## src/rtl/instr_ctrl.sv

```systemverilog
// instr_ctrl: fetches 16-bit instruction words over a req/ack port and decodes them for DataPath.
// Optional macro INSTR_CTRL_ILLEGAL_TRAP_EN: undefined opcodes halt the core instead of executing as NOP.

package alu;
  typedef enum logic [1:0] {
    ADD = 2'd0,
    SUB = 2'd1,
    AND = 2'd2,
    OR  = 2'd3
  } AluCmd;
endpackage

package ctrl;
  typedef struct packed {
    logic reg_wr_en;
    logic dst_in_sel;
  } CtrlSig;
endpackage

module instr_ctrl #(
  parameter int unsigned     PC_W     = 8,
  parameter logic [PC_W-1:0] RESET_PC = {PC_W{1'b0}}
) (
  input  logic              clk,
  input  logic              rst,
  input  logic              start,
  output logic              imem_req,
  output logic [PC_W-1:0]   imem_addr,
  input  logic              imem_ack,
  input  logic [15:0]       imem_data,
  output logic [11:0]       operands,
  output alu::AluCmd        alu_cmd,
  output ctrl::CtrlSig      ctrl_sig,
  output logic              busy,
  output logic              halted,
  output logic              illegal
);

  typedef enum logic [1:0] {
    IDLE  = 2'd0,
    FETCH = 2'd1,
    EXEC  = 2'd2,
    HALT  = 2'd3
  } state_t;

  localparam logic [PC_W-1:0] PC_STEP = PC_W'(1'b1);

  state_t          state_r, state_s;
  logic [PC_W-1:0] pc_r, pc_s;
  logic [11:0]     operands_r, operands_s;
  alu::AluCmd      alu_cmd_r, alu_cmd_s;
  logic            wr_en_r, wr_en_s;
  logic            sel_r, sel_s;
  logic            illegal_r, illegal_s;
  logic            halt_op_r, halt_op_s;
  logic            req_r;
  logic            busy_r;
  logic            halted_r;

  // Next-state, PC update and instruction decode
  always_comb begin
    state_s    = state_r;
    pc_s       = pc_r;
    operands_s = operands_r;
    alu_cmd_s  = alu_cmd_r;
    sel_s      = sel_r;
    wr_en_s    = 1'b0;
    illegal_s  = illegal_r;
    halt_op_s  = halt_op_r;
    case (state_r)
      IDLE, HALT: begin
        if (start) begin
          state_s   = FETCH;
          pc_s      = RESET_PC;
          illegal_s = 1'b0;
        end else begin
          state_s = state_r;
        end
      end
      FETCH: begin
        if (imem_ack) begin
          state_s    = EXEC;
          operands_s = imem_data[11:0];
          halt_op_s  = 1'b0;
          // Decoded values are captured here so EXEC drives them straight from registers
          case (imem_data[15:12])
            4'h0: wr_en_s = 1'b0;
            4'h1: begin
              wr_en_s = 1'b1;
              sel_s   = 1'b1;
            end
            4'h2: begin
              wr_en_s   = 1'b1;
              sel_s     = 1'b0;
              alu_cmd_s = alu::ADD;
            end
            4'h3: begin
              wr_en_s   = 1'b1;
              sel_s     = 1'b0;
              alu_cmd_s = alu::SUB;
            end
            4'h4: begin
              wr_en_s   = 1'b1;
              sel_s     = 1'b0;
              alu_cmd_s = alu::AND;
            end
            4'h5: begin
              wr_en_s   = 1'b1;
              sel_s     = 1'b0;
              alu_cmd_s = alu::OR;
            end
            4'hF: halt_op_s = 1'b1;
            default: begin
              illegal_s = 1'b1;
`ifdef INSTR_CTRL_ILLEGAL_TRAP_EN
              halt_op_s = 1'b1;
`else
              halt_op_s = 1'b0;
`endif
            end
          endcase
        end else begin
          state_s = FETCH;
        end
      end
      EXEC: begin
        if (halt_op_r) begin
          state_s = HALT;
        end else begin
          state_s = FETCH;
          pc_s    = pc_r + PC_STEP;
        end
      end
      default: state_s = IDLE;
    endcase
  end

  // State, PC and output registers; status outputs are registered from the next state
  always_ff @(posedge clk or posedge rst) begin
    if (rst) begin
      state_r    <= IDLE;
      pc_r       <= RESET_PC;
      operands_r <= 12'h000;
      alu_cmd_r  <= alu::ADD;
      wr_en_r    <= 1'b0;
      sel_r      <= 1'b0;
      illegal_r  <= 1'b0;
      halt_op_r  <= 1'b0;
      req_r      <= 1'b0;
      busy_r     <= 1'b0;
      halted_r   <= 1'b0;
    end else begin
      state_r    <= state_s;
      pc_r       <= pc_s;
      operands_r <= operands_s;
      alu_cmd_r  <= alu_cmd_s;
      wr_en_r    <= wr_en_s;
      sel_r      <= sel_s;
      illegal_r  <= illegal_s;
      halt_op_r  <= halt_op_s;
      req_r      <= (state_s == FETCH);
      busy_r     <= (state_s == FETCH) || (state_s == EXEC);
      halted_r   <= (state_s == HALT);
    end
  end

  assign imem_req  = req_r;
  assign imem_addr = pc_r;
  assign operands  = operands_r;
  assign alu_cmd   = alu_cmd_r;
  assign ctrl_sig  = '{reg_wr_en: wr_en_r, dst_in_sel: sel_r};
  assign busy      = busy_r;
  assign halted    = halted_r;
  assign illegal   = illegal_r;

endmodule

```

## config.mk

```make
export PLATFORM = ihp-sg13g2
export DESIGN_NAME = instr_ctrl
export DESIGN_NICKNAME = d
export VERILOG_FILES = /design/src/rtl/instr_ctrl.sv
export SDC_FILE = /design/constraint.sdc
export NUM_CORES = 1
export LEC_CHECK = 0
export CORE_MARGIN = 22
export CORE_UTILIZATION = 40
export CTS_CLUSTER_SIZE = 7
export DETAILED_ROUTE_END_ITERATION = 10
export DONT_BUFFER_PORTS = 1
export SLEW_MARGIN = 10
export SYNTH_ARGS = -nofsm -noshare
export SYNTH_HDL_FRONTEND = slang
export SYNTH_SLANG_ARGS = --single-unit
```

## constraint.sdc

```tcl
create_clock -name clk -period 1.25 [get_ports clk]
set_input_delay 0.1875 -clock clk [delete_from_list [all_inputs] [get_ports clk]]
set_output_delay 0.1875 -clock clk [all_outputs]
set_load 0.005 [all_outputs]
```

Word-level counts from Yosys, hierarchy flattened:

Cells that the tools add are included.

* output and inout port bits: 28
* word-level logic and storage cells: 61
* flip-flop bits (word level): 31
* input bits: 20

* equality and inequality tests: 16
* multiplexer cells: 17
* $add $sub $neg: 1
* reductions and logical operators: 16

Operators by type and width (number)
* 8-bit 2-to-1 mux: 2
* 8-bit case mux with 2 select lines: 1
* 3-bit AND reduction: 3
* 8-bit by 1-bit adder with 8-bit output (second input constant): 1
* 2-bit == test (second input constant): 4
* 4-bit by 2-bit == test with 1-bit output (second input constant): 2
* 4-bit by 3-bit == test with 1-bit output (second input constant): 2
* 2-bit != test (second input constant): 4
* 2-bit case mux with 4 select lines: 1
* 1-bit 2-to-1 mux: 7
* 7-bit OR reduction: 1
* 2-bit 2-to-1 mux: 3
* 2-bit case mux with 3 select lines: 1
* 2-bit nonzero test: 3
* 5-bit OR reduction: 1
* 2-bit by 1-bit == test with 1-bit output (second input constant): 2
* 4-bit by 1-bit == test with 1-bit output (second input constant): 1
* 4-bit == test (second input constant): 1
* 4-bit zero test: 1
* 1-bit case mux with 2 select lines: 2
* 4-bit AND reduction: 1
* 4-bit nonzero test: 1
* 4-bit OR reduction: 1
* 2-bit zero test: 1
* 3 further kinds: 3

Depth between registers and ports, before layout:

Gate-level depths: netlist of the first run.

* depth after elaboration: 5
* mapped depth: 6
* gate-level depth less buffers: 4

Least setup slack after synthesis of the first run:

Ideal clock, no wire load.

* path type: flip-flop to flip-flop
* from: reg state_r[1]
* to: reg pc_r[7], in the netlist imem_addr[7]
* path slack: 0.215 ns
* data required time: 1.132 ns
* stages on the path, launching flop included: 6
* period minus slack after synthesis: 1.035 ns
* path buffers: 1
* data arrival time: 0.917 ns
* setup time: 0.118 ns
* cells stage by stage: dfrbpq_1 -> buf_16 -> nand2_1 -> a221oi_1 -> nand4_1 -> mux2_1

* longest elaborated chain between the ends: 4
* elaborated cells between the ends (all ways): 9
* classes of those cells: eq/ne: 4; mux: 1; reduce/logical: 4

Ends and longest elaborated chain
* from (decl): RTL line 48 `state_t state_r, state_s;`
* from (signal assigned): RTL line 153 `state_r <= state_s;`
* 2-bit == test / 2-bit zero test (equally long branches): RTL line 70 `case (state_r)`
* 2-bit OR reduction: RTL line 70
* 2-bit != test (no source line) / 2-bit nonzero test (equally long branches)
* 3-bit AND reduction (no source line)
* to (signal assigned): RTL line 154 `pc_r <= pc_s;`
* to (decl): RTL line 49 `logic [PC_W-1:0] pc_r, pc_s;`

Several ways; a longest one is shown, not always the timed one.
A chain may end at the register's enable or synchronous reset.

Final worst setup path of the first run:

* from: reg pc_r[3], in the netlist imem_addr[3]
* to: reg pc_r[7], in the netlist imem_addr[7]

* longest elaborated chain between the ends: 3

Ends and longest elaborated chain
* 8-bit by 1-bit adder with 8-bit output: RTL line 131 `pc_s = pc_r + PC_STEP;`
* 8-bit 2-to-1 mux: RTL line 127 `if (halt_op_r) begin`
* 8-bit case mux with 2 select lines: RTL line 70

Every way passes these cells. The select of a mux whose other input is x is not followed.

==> results.txt, run 1 <==
Status = finished, final reports clean
Die Wd = 124.7 um
# IOs = 48
Power share of the clock group = 15.7%
Area growth from synthesis to layout = 5.776%
Worst hold path class = input pin to flip-flop
Switch share = 22.56%
Internal = 0.002399 W
Mapped Area = 2607 um^2
CTS Hold Bufs = 0
Switch Pwr = 0.0006988 W
Unrepaired setup endpoints after global routing = no
Post-Place Worst Slack = 0.1701 ns
Dominant synthesized flop cell = dfrbpq_1
CP max-delay cell = dfrbpq_1
Final setup viols = 0
Metal2 Use GR = 11.86%
Setup bufs post-CTS = 0
Max-fanout violation count = 0
Cell Chain, Critical Path = nand4_1, nor2_1, nand4_1, mux2_1
Main combinational cell family by area after synthesis = simple AND/OR/NAND/NOR gates
First-pass GRT wire length = 7.113 mm
GRT Util Overall = 4.446%
Initial core utilization = 40.73%
Clock Sinks = 31
Mux contribution to synthesized area = 11.13%
ANT cells = 0
WL per Instance = 32.85 um
Routability cong. = 0.5566
IO buf count = 0
Vias/cell = 6.733
Number of synthesized register bits = 31
Max Clk Rate = 0.9380 GHz
Worst Tran Pin Value = 0.2192 ns
Drt pass-1 iters = 4
Synth Net Count = 151
Metal3 GRT Util = 6.595%
Cell Pwr Density = 1123 nW/um^2
Max-slew headroom = 91.26%
Setup slack after layout = 0.1839 ns
Crit path launch = imem_addr[3]
ANT nets after route = 0
Leakage = 242.8 nW
Die area = 15,560 um^2
Initial DRC count = 24
Final Cycle Share = 85.29%
Fin util = 43.08%
Yosys warns = 1
Worst skew pair latency = 0.22 ns
Total CTS buffers = 9
Cells after Synth = 131
Compound-Gate Fraction of Synth Area = 10.79%
Post-synth top cells = dfrbpq_1 (31), mux2_1 (16), o21ai_1 (15)
Largest net degree at the start of global routing = 9
Largest area contributor in the netlist = dfrbpq_1
Worst Clk Skew = 0.004060 ns
Yosys top cell area share = 58.25%
Most common cell in the synthesized netlist = dfrbpq_1
Bufs on Longest Clock Path = 2
Library cells used by synthesis = 25
Synth top area cells = dfrbpq_1 (58%), mux2_1 (11%), o21ai_1 (5.2%)
Worst EP arrival = 1.17 ns
Clock-pin slew on the worst setup and hold paths = 0.04 ns
Layer carrying the most global-route usage = Metal2
Delay of the slowest critical-path stage = 0.23 ns
Overflow left after global routing = 0
HPWL after detailed placement = 3.858 mm
Num rows = 21
Routed wire length = 4.796 mm
Min-delay src = imem_data[13]
Most common cell on crit path = nand4_1
Fillers = 378
Antenna violations before repair = 0
Max H-tree Level = 3
Syn_area_per_cell = 19.90 um^2
Sequential area share after synthesis = 58.25%
Reg2reg start = imem_addr[3]
Combinational Power Share = 19.5%
Hold Vio Cnt, Final = 0
Drc violations = 0
Sequential power share = 64.8%
Fraction of layout cells with a size suffix above 1 = 8.904%
Worst Setup Start Kind = flip-flop
Vias = 983
Critical Path Fanout Max = 4
Simple-gate area share of the yosys netlist = 13.99%
Placeable Area = 6401 um^2
Endpoint type of the worst setup path = flip-flop
Chip Height = 124.7 um
CP required = 1.35 ns
CTS tree = done
Max_cap viols = 0
Tap cell count = 0
VDD IR-drop max = 4.186 mV
Vias in the first global route = 1,023
Slew Limit Fails = 0
Setup CP Type = flip-flop to flip-flop
Period minus WS final = 1.066 ns
Post-CTS Resized = 0
Clk root buf = buf_4
Setup TNS Final = 0 ns
GR Util Metal4 = 0%
XOR/XNOR share of the synthesized area = 1.113%
Total Nets Final = 167
==> flip-flops by register name, indices dropped and copies added (netlist names) <==
| name | count |
|---|---|
| imem_addr | 8 |
| imem_req | 1 |
| alu_cmd | 2 |
| sel_r | 1 |
| halted | 1 |
| operands | 12 |
| state_r | 2 |
| wr_en_r | 1 |
| illegal | 1 |
| busy | 1 |
| halt_op_r | 1 |
==> cells by family (layout without fill, tap and decap cells) <==
kind of cell	count (synthesis)	after routing
xor+xnor	2	2
mux	16	16
compound gates	29	29
simple gates	40	40
flops	31	31
buf+inv	13	28
==> final cells by class <==
| cell class | count | area [um^2] | share of cell area (%) |
|---|---|---|---|
| clock buffers | 9 | 130.6 | 4.737 |
| multi-input cells | 87 | 965.3 | 35.00 |
| inverters | 7 | 38.10 | 1.382 |
| clock inverters | 1 | 5.443 | 0.1974 |
| flip-flops and latches | 31 | 1519 | 55.07 |
| repair buffers | 11 | 99.79 | 3.618 |
==> placed cells by master, fill, tap and decap left out <==
master    synthesis  final
a21o_1            3      3
a21oi_1           9      9
a221oi_1          1      1
a22oi_1           1      1
and2_1            6      6
and3_1            1      1
and4_1            1      1
buf_1             3      8
buf_2             2      2
buf_4             0      9
buf_8             0      1
dfrbpq_1         31     31
inv_1             7      8
mux2_1           16     16
nand2_1           6      6
nand2b_1          3      3
nand3_1           2      2
nand3b_1          1      1
nand4_1           4      4
nor2_1            6      6
nor2b_1           4      4
nor2b_2           1      1
nor3_1            2      2
o21ai_1          15     15
or2_1             3      3
xnor2_1           2      2
==> power by group through the flow <==
stage,Clock (W),Sequential [W],Combinational [W]
6_report,0.000486,0.00201,0.000604
5_1_grt,0.000544,0.00205,0.000669
4_1_cts,0.000497,0.00203,0.000604
3_5_place_dp,0,0.00205,0.000601
3_3_place_gp,0,0.00204,0.000574
2_1_floorplan,0,0.00195,0.000558
==> worst paths after layout <==
| path | to | slack (ns) | cells after the start |
|---|---|---|---|
| min in group asynchronous | operands[10] | 0.24 | 1 |
| worst min-delay path | alu_cmd[1] | 0.05 | 1 |
| max in group asynchronous | imem_addr[0] | 0.73 | 3 |
| worst max-delay path | imem_addr[7] | 0.18 | 4 |
| worst min register to register | operands[1] | 0.33 | 1 |
| worst max register to register | imem_addr[7] | 0.18 | 4 |
==> through the flow <==
step / instance area (um^2) / std cells / total power [W] / hold WS [ns]
after floorplan: 2607 / 131 / 0.002505 / 0.2663
after global placement: 2622 / 136 / 0.002610 / 0.2739
after detailed placement: 2622 / 136 / 0.002646 / 0.2826
after CTS: 2758 / 146 / 0.003133 / 0.05140
after global routing: 2758 / 146 / 0.003267 / 0.03743
final: 2758 / 146 / 0.003098 / 0.05391
==> worst max-delay path: cells and delay by family (launching register included) <==
family,cells,cell delay [ns]
simple gates,3,0.56
flops,1,0.23
mux,1,0.16
==> routing by layer <==
| layer | vias up | wire length (um) |
|---|---|---|
| Metal3 | 10 | 2122 |
| Metal1 | 510 | - |
| Metal2 | 463 | 2651 |
| Metal4 | 0 | 21 |
| Metal5 | - | 0 |
(Power assumes the default switching activity.)
==> run 2: changes to the inputs <==
Settings changed: CORE_UTILIZATION 40 to 51, PLACE_DENSITY set to 0.69.
==> run 2 against run 1 <==
- clock skew down 0.00060 ns
- total power is 0.34% lower
- die area is 14% lower
- register-to-register slack hardly changed
- cell area fell by 0.33%
- sequential share of layout area rose by 0.18 points
- combinational power barely moved
- sequential cell count stayed put
- hold slack improved by 0.0012 ns
- sequential power about the same
- via count down 0.61%
- routed wire length decreased by 3.6%
- largest power group unchanged
==> results.txt, run 2 (synthesis gave the netlist of run 1 again) <==
Max Clk Rate = 0.9343 GHz (-0.40%)
Total CTS buffers = 9 (unchanged)
Final setup viols = 0 (unchanged)
First-pass GRT wire length = 7.178 mm (+0.91%)
Clock Sinks = 31 (unchanged)
Worst hold path class = input pin to flip-flop
ANT nets after route = 0 (unchanged)
Critical Path Fanout Max = 6 (+2)
Vias = 977 (-0.61%)
GRT Util Overall = 5.016% (+0.57 points)
Largest net degree at the start of global routing = 9 (unchanged)
Fraction of layout cells with a size suffix above 1 = 8.163% (-0.74 points)
Clk root buf = buf_4
Num rows = 18 (-14%)
ANT cells = 0 (unchanged)
WL per Instance = 31.44 um (-4.3%)
Reg2reg start = state_r[0]
Total Power = 0.003087 W (-0.34%)
Routed wire length = 4.621 mm (-3.6%)
Post-CTS Resized = 0 (unchanged)
Die area = 13,340 um^2 (-14%)
Max FFs per register = 12 (unchanged)
Max-fanout violation count = 0 (unchanged)
Initial core utilization = 53.94% (+13 points)
Period minus WS final = 1.070 ns (+0.004235 ns)
CTS Hold Bufs = 0 (unchanged)
Routability cong. = 0.5535 (-0.56%)
HPWL after detailed placement = 3.676 mm (-4.7%)
Max_cap viols = 0 (unchanged)
Most common cell after layout, fill and taps aside = dfrbpq_1
Worst EP arrival = 1.17 ns (about the same)
Initial DRC count = 49 (+100%)
Unrepaired setup endpoints after global routing = no
Finished Cell Area = 2749 um^2 (-0.33%)
Overflow left after global routing = 0 (unchanged)
Tap cell count = 0 (unchanged)
Placed Cells = 137 (+0.74%)
Worst skew pair latency = 0.21 ns (about the same)
Commonest non-fill, non-tap cells in the layout = dfrbpq_1 (31), mux2_1 (16), o21ai_1 (15)
Status = finished, final reports clean
Hold Vio Cnt, Final = 0 (unchanged)
Antenna violations before repair = 0 (unchanged)
Worst Clk Skew = 0.003455 ns (-0.0006045 ns)
Worst Setup Start Kind = flip-flop
VDD IR-drop max = 6.480 mV (+55%)
# IOs = 48 (unchanged)
Drc violations = 0 (unchanged)
Vias/cell = 6.646 (-1.3%)
Leakage = 141.9 nW (-42%)
Post-Place Worst Slack = 0.1895 ns (+0.01941 ns)
Reg area = 1519 um^2 (unchanged)
IO buf count = 0 (unchanged)
Endpoint type of the worst setup path = flip-flop
Clock-pin slew on the worst setup and hold paths = 0.04 ns (about the same)
Fillers = 271 (-28%)
Total Nets Final = 168 (+0.60%)
Setup CP Type = flip-flop to flip-flop
Min-delay src = imem_data[13]
Final Cycle Share = 85.63% (+0.34 points)
Drt pass-1 iters = 4 (unchanged)
Vias in the first global route = 1,060 (+3.6%)
Multi-input logic area = 965.3 um^2 (unchanged)
DP Area = 2613 um^2 (-0.35%)
Placeable Area = 4834 um^2 (-24%)
WL Metal3 = 2.161 mm (+1.8%)
Non-Filler Instances = 147 (+0.68%)
Worst Tran Pin Value = 0.2379 ns (+0.01878 ns)
Metal2 WL = 2.407 mm (-9.2%)
Cell Pwr Density = 1123 nW/um^2 (about the same)
Crit path launch = state_r[0]
Bufs on Longest Clock Path = 2 (unchanged)
Slew Limit Fails = 0 (unchanged)
Setup TNS Final = 0 ns (unchanged)
CTS tree = done
Max-slew headroom = 90.51% (-0.75 points)
Setup bufs post-CTS = 0 (unchanged)
Max H-tree Level = 3 (unchanged)
Metal4 Routed Length = 52 um (+150%)
CP required = 1.35 ns (about the same)
Setup slack after layout = 0.1797 ns (-0.004235 ns)
Die Wd = 115.5 um (-7.4%)
Chip Height = 115.5 um (-7.4%)
Area growth from synthesis to layout = 5.428%
[run 2: worst max-delay path, cell delays in order (launching register included)]
cell and delay (ns):
dfrbpq_1 0.24, buf_1 0.16, xnor2_1 0.20, nand2_1 0.14
and2_1 0.11, mux2_1 0.11
[run 2: path summary, 6_finish.rpt]
check,end,slack [ns],cells after the start
max,imem_addr[7],0.18,5
min,alu_cmd[1],0.06,1
max reg2reg,imem_addr[7],0.18,5
min reg2reg,alu_cmd[1],0.32,2
max in group asynchronous,operands[2],0.69,3
min in group asynchronous,operands[9],0.23,1
[run 2: power by group]
part           switching, W  internal [W]
Combinational      0.000290      0.000313
Sequential         0.000181       0.00182
Clock              0.000220      0.000265
[run 2: layer usage]
layer   global-route usage (%)  share of wire (%)
Metal4                       0                1.1
Metal3                   7.973                 47
Metal2                   12.68                 52
Metal5                       0                  0
[run 2: cell type report]
| type | instances | share of cell area, % |
|---|---|---|
| inverter | 7 | 1.386 |
| timing repair buffer | 12 | 3.300 |
| sequential | 31 | 55.25 |
| clock inverter | 1 | 0.1980 |
| clock buffer | 9 | 4.752 |
| multi-input combinational | 87 | 35.12 |
[run 2: stage by stage]
step,hold WS [ns],utilization (%)
after floorplan,0.2663,-
after global placement,0.2783,54.05
after detailed placement,0.2756,54.05
after CTS,0.04432,56.87
after global routing,0.03777,56.87
final,0.05511,56.87
==> run 3: changes to the inputs <==
Settings changed: CAP_MARGIN set to 30, CORE_UTILIZATION 51 to 25, CTS_CLUSTER_SIZE 7 to unset, PLACE_DENSITY 0.69 to unset.
==> run 3 against run 2 <==
- sequential cell count did not move
- setup slack got worse by 0.048 ns
- sequential share of layout area rose by 0.18 points
- critical path depth fell by 1
- maximum frequency fell by 4.3%
- die area rose by 60%
- via count rose by 2.4%
- total power rose by 0.68%
- largest power group unchanged
==> results.txt, run 3 (synthesis gave the netlist of run 1 again) <==
Max_cap viols = 0 (unchanged)
Overflow left after global routing = 0 (unchanged)
Bufs on Longest Clock Path = 2 (unchanged)
Largest net degree at the start of global routing = 9 (unchanged)
Vias in the first global route = 1,060 (unchanged)
Max Clk Rate = 0.8938 GHz (-4.3%)
VDD IR-drop max = 3.580 mV (-45%)
Slew Limit Fails = 0 (unchanged)
Endpoint type of the worst setup path = flip-flop
Setup CP Type = flip-flop to flip-flop
Vias/cell = 6.849 (+3.1%)
Worst Hold End = imem_addr[5]
CP required = 1.35 ns (about the same)
Final Cycle Share = 89.51% (+3.9 points)
Vias = 1,000 (+2.4%)
Clock Sinks = 31 (unchanged)
Most common cell after layout, fill and taps aside = dfrbpq_1
Routability cong. = 0.5201 (-6.0%)
Reg2reg path depth = 4 (-1)
IO buf count = 0 (unchanged)
Status = finished, final reports clean
Max FFs per register = 12 (unchanged)
Crit path max-delay family = simple AND/OR/NAND/NOR gates
Total Nets Final = 167 (-0.60%)
Antenna violations before repair = 0 (unchanged)
Clock-pin slew on the worst setup and hold paths = 0.04 ns (about the same)
Post-CTS Resized = 0 (unchanged)
Worst Tran Pin Value = 0.2343 ns (-0.003668 ns)
Setup TNS Final = 0 ns (unchanged)
Drc violations = 0 (unchanged)
Delay of the slowest critical-path stage = 0.24 ns (about the same)
Cell Pwr Density = 1135 nW/um^2 (+1.0%)
Tap cell count = 0 (unchanged)
CP max-delay cell = dfrbpq_1
Clk root buf = buf_4
# IOs = 48 (unchanged)
Final setup viols = 0 (unchanged)
Die area = 21,350 um^2 (+60%)
Worst skew pair latency = 0.22 ns (about the same)
Initial core utilization = 26.07% (-28 points)
WL per Instance = 36.00 um (+15%)
ANT cells = 0 (unchanged)
HPWL after detailed placement = 4.344 mm (+18%)
Worst hold path class = input pin to flip-flop
Fraction of layout cells with a size suffix above 1 = 7.534% (-0.63 points)
Worst Setup Start Kind = flip-flop
Worst hold stages = 1 (unchanged)
GRT Util Overall = 3.598% (-1.4 points)
ANT nets after route = 0 (unchanged)
Area growth from synthesis to layout = 5.080%
Hold Vio Cnt, Final = 0 (unchanged)
Critical Path Fanout Max = 5 (-1)
Max-slew headroom = 90.66% (+0.15 points)
Commonest non-fill, non-tap cells in the layout = dfrbpq_1 (31), mux2_1 (16), o21ai_1 (15)
Reg2reg start = imem_addr[0]
Most common cell on crit path = nand4_1
Unrepaired setup endpoints after global routing = no
Initial DRC count = 22 (-55%)
Die Wd = 146.1 um (+27%)
Placeable Area = 10,000 um^2 (+110%)
Drt pass-1 iters = 4 (unchanged)
Max H-tree Level = 3 (unchanged)
CTS tree = done
R2r setup slk = 0.13 ns (-0.05 ns)
Total CTS buffers = 9 (unchanged)
WP buf/inv = 0 (-1)
CTS Hold Bufs = 0 (unchanged)
First-pass GRT wire length = 7.740 mm (+7.8%)
Num rows = 26 (+8)
Cell Chain, Critical Path = nand4_1, nor2_1, nand4_1, mux2_1
Period minus WS final = 1.119 ns (+0.04848 ns)
Worst Clk Skew = 0.004329 ns (+0.0008737 ns)
Leakage = 464.9 nW (+230%)
FF-to-FF End = imem_addr[7]
Worst EP arrival = 1.22 ns (+0.05 ns)
Hold slack = 0.05495 ns (-0.0001602 ns)
Max-fanout violation count = 0 (unchanged)
Routed wire length = 5.256 mm (+14%)
Setup bufs post-CTS = 0 (unchanged)
Chip Height = 146.1 um (+27%)
Min-delay src = start
[run 3: cell count changes in the layout (fill, tap and decap cells not counted)]
cell	previous run	this run
buf_2	2	1
[run 3: layout make-up]
cell class | instances | area [um^2]
timing repair buffer | 11 | 81.65
inverter | 7 | 38.10
multi-input combinational | 87 | 965.3
sequential | 31 | 1519
clock inverter | 1 | 5.443
clock buffer | 9 | 130.6
fill | 678 | 7261
[run 3: report_power, final]
group	total, W	internal, W	switching (W)
logic	0.000597	0.000312	0.000286
registers	0.00202	0.00182	0.000202
clock network	0.000489	0.000265	0.000224
total	0.00311	0.00240	0.000712
[run 3: worst max-delay path by stage]
stage	start	end	cells after the start
2_1_floorplan	state_r[1]	imem_addr[7]	5
3_3_place_gp	imem_addr[0]	imem_addr[7]	4
3_5_place_dp	imem_addr[0]	imem_addr[7]	4
4_1_cts	imem_addr[0]	imem_addr[7]	4
5_1_grt	imem_addr[0]	imem_addr[7]	4
6_report	imem_addr[0]	imem_addr[7]	4
[run 3: through the flow]
step | utilization, % | setup slack [ns] | cell area, um^2 | instances | power (W)
floorplan | - | 0.2149 | 2607 | 131 | 0.002505
global placement | 26.03 | 0.1590 | 2604 | 136 | 0.002649
detailed placement | 26.03 | 0.1200 | 2604 | 136 | 0.002665
CTS | 27.39 | 0.1147 | 2740 | 146 | 0.003158
global route | 27.39 | 0.01764 | 2740 | 146 | 0.003295
finish | 27.39 | 0.1312 | 2740 | 146 | 0.003108
[run 3: metal layers]
metal,wire length (um),track usage (%),share of wire [%]
Metal3,2496,5.952,47
Metal5,0,0,0
Metal2,2741,8.759,52
Metal4,18,0,0.34
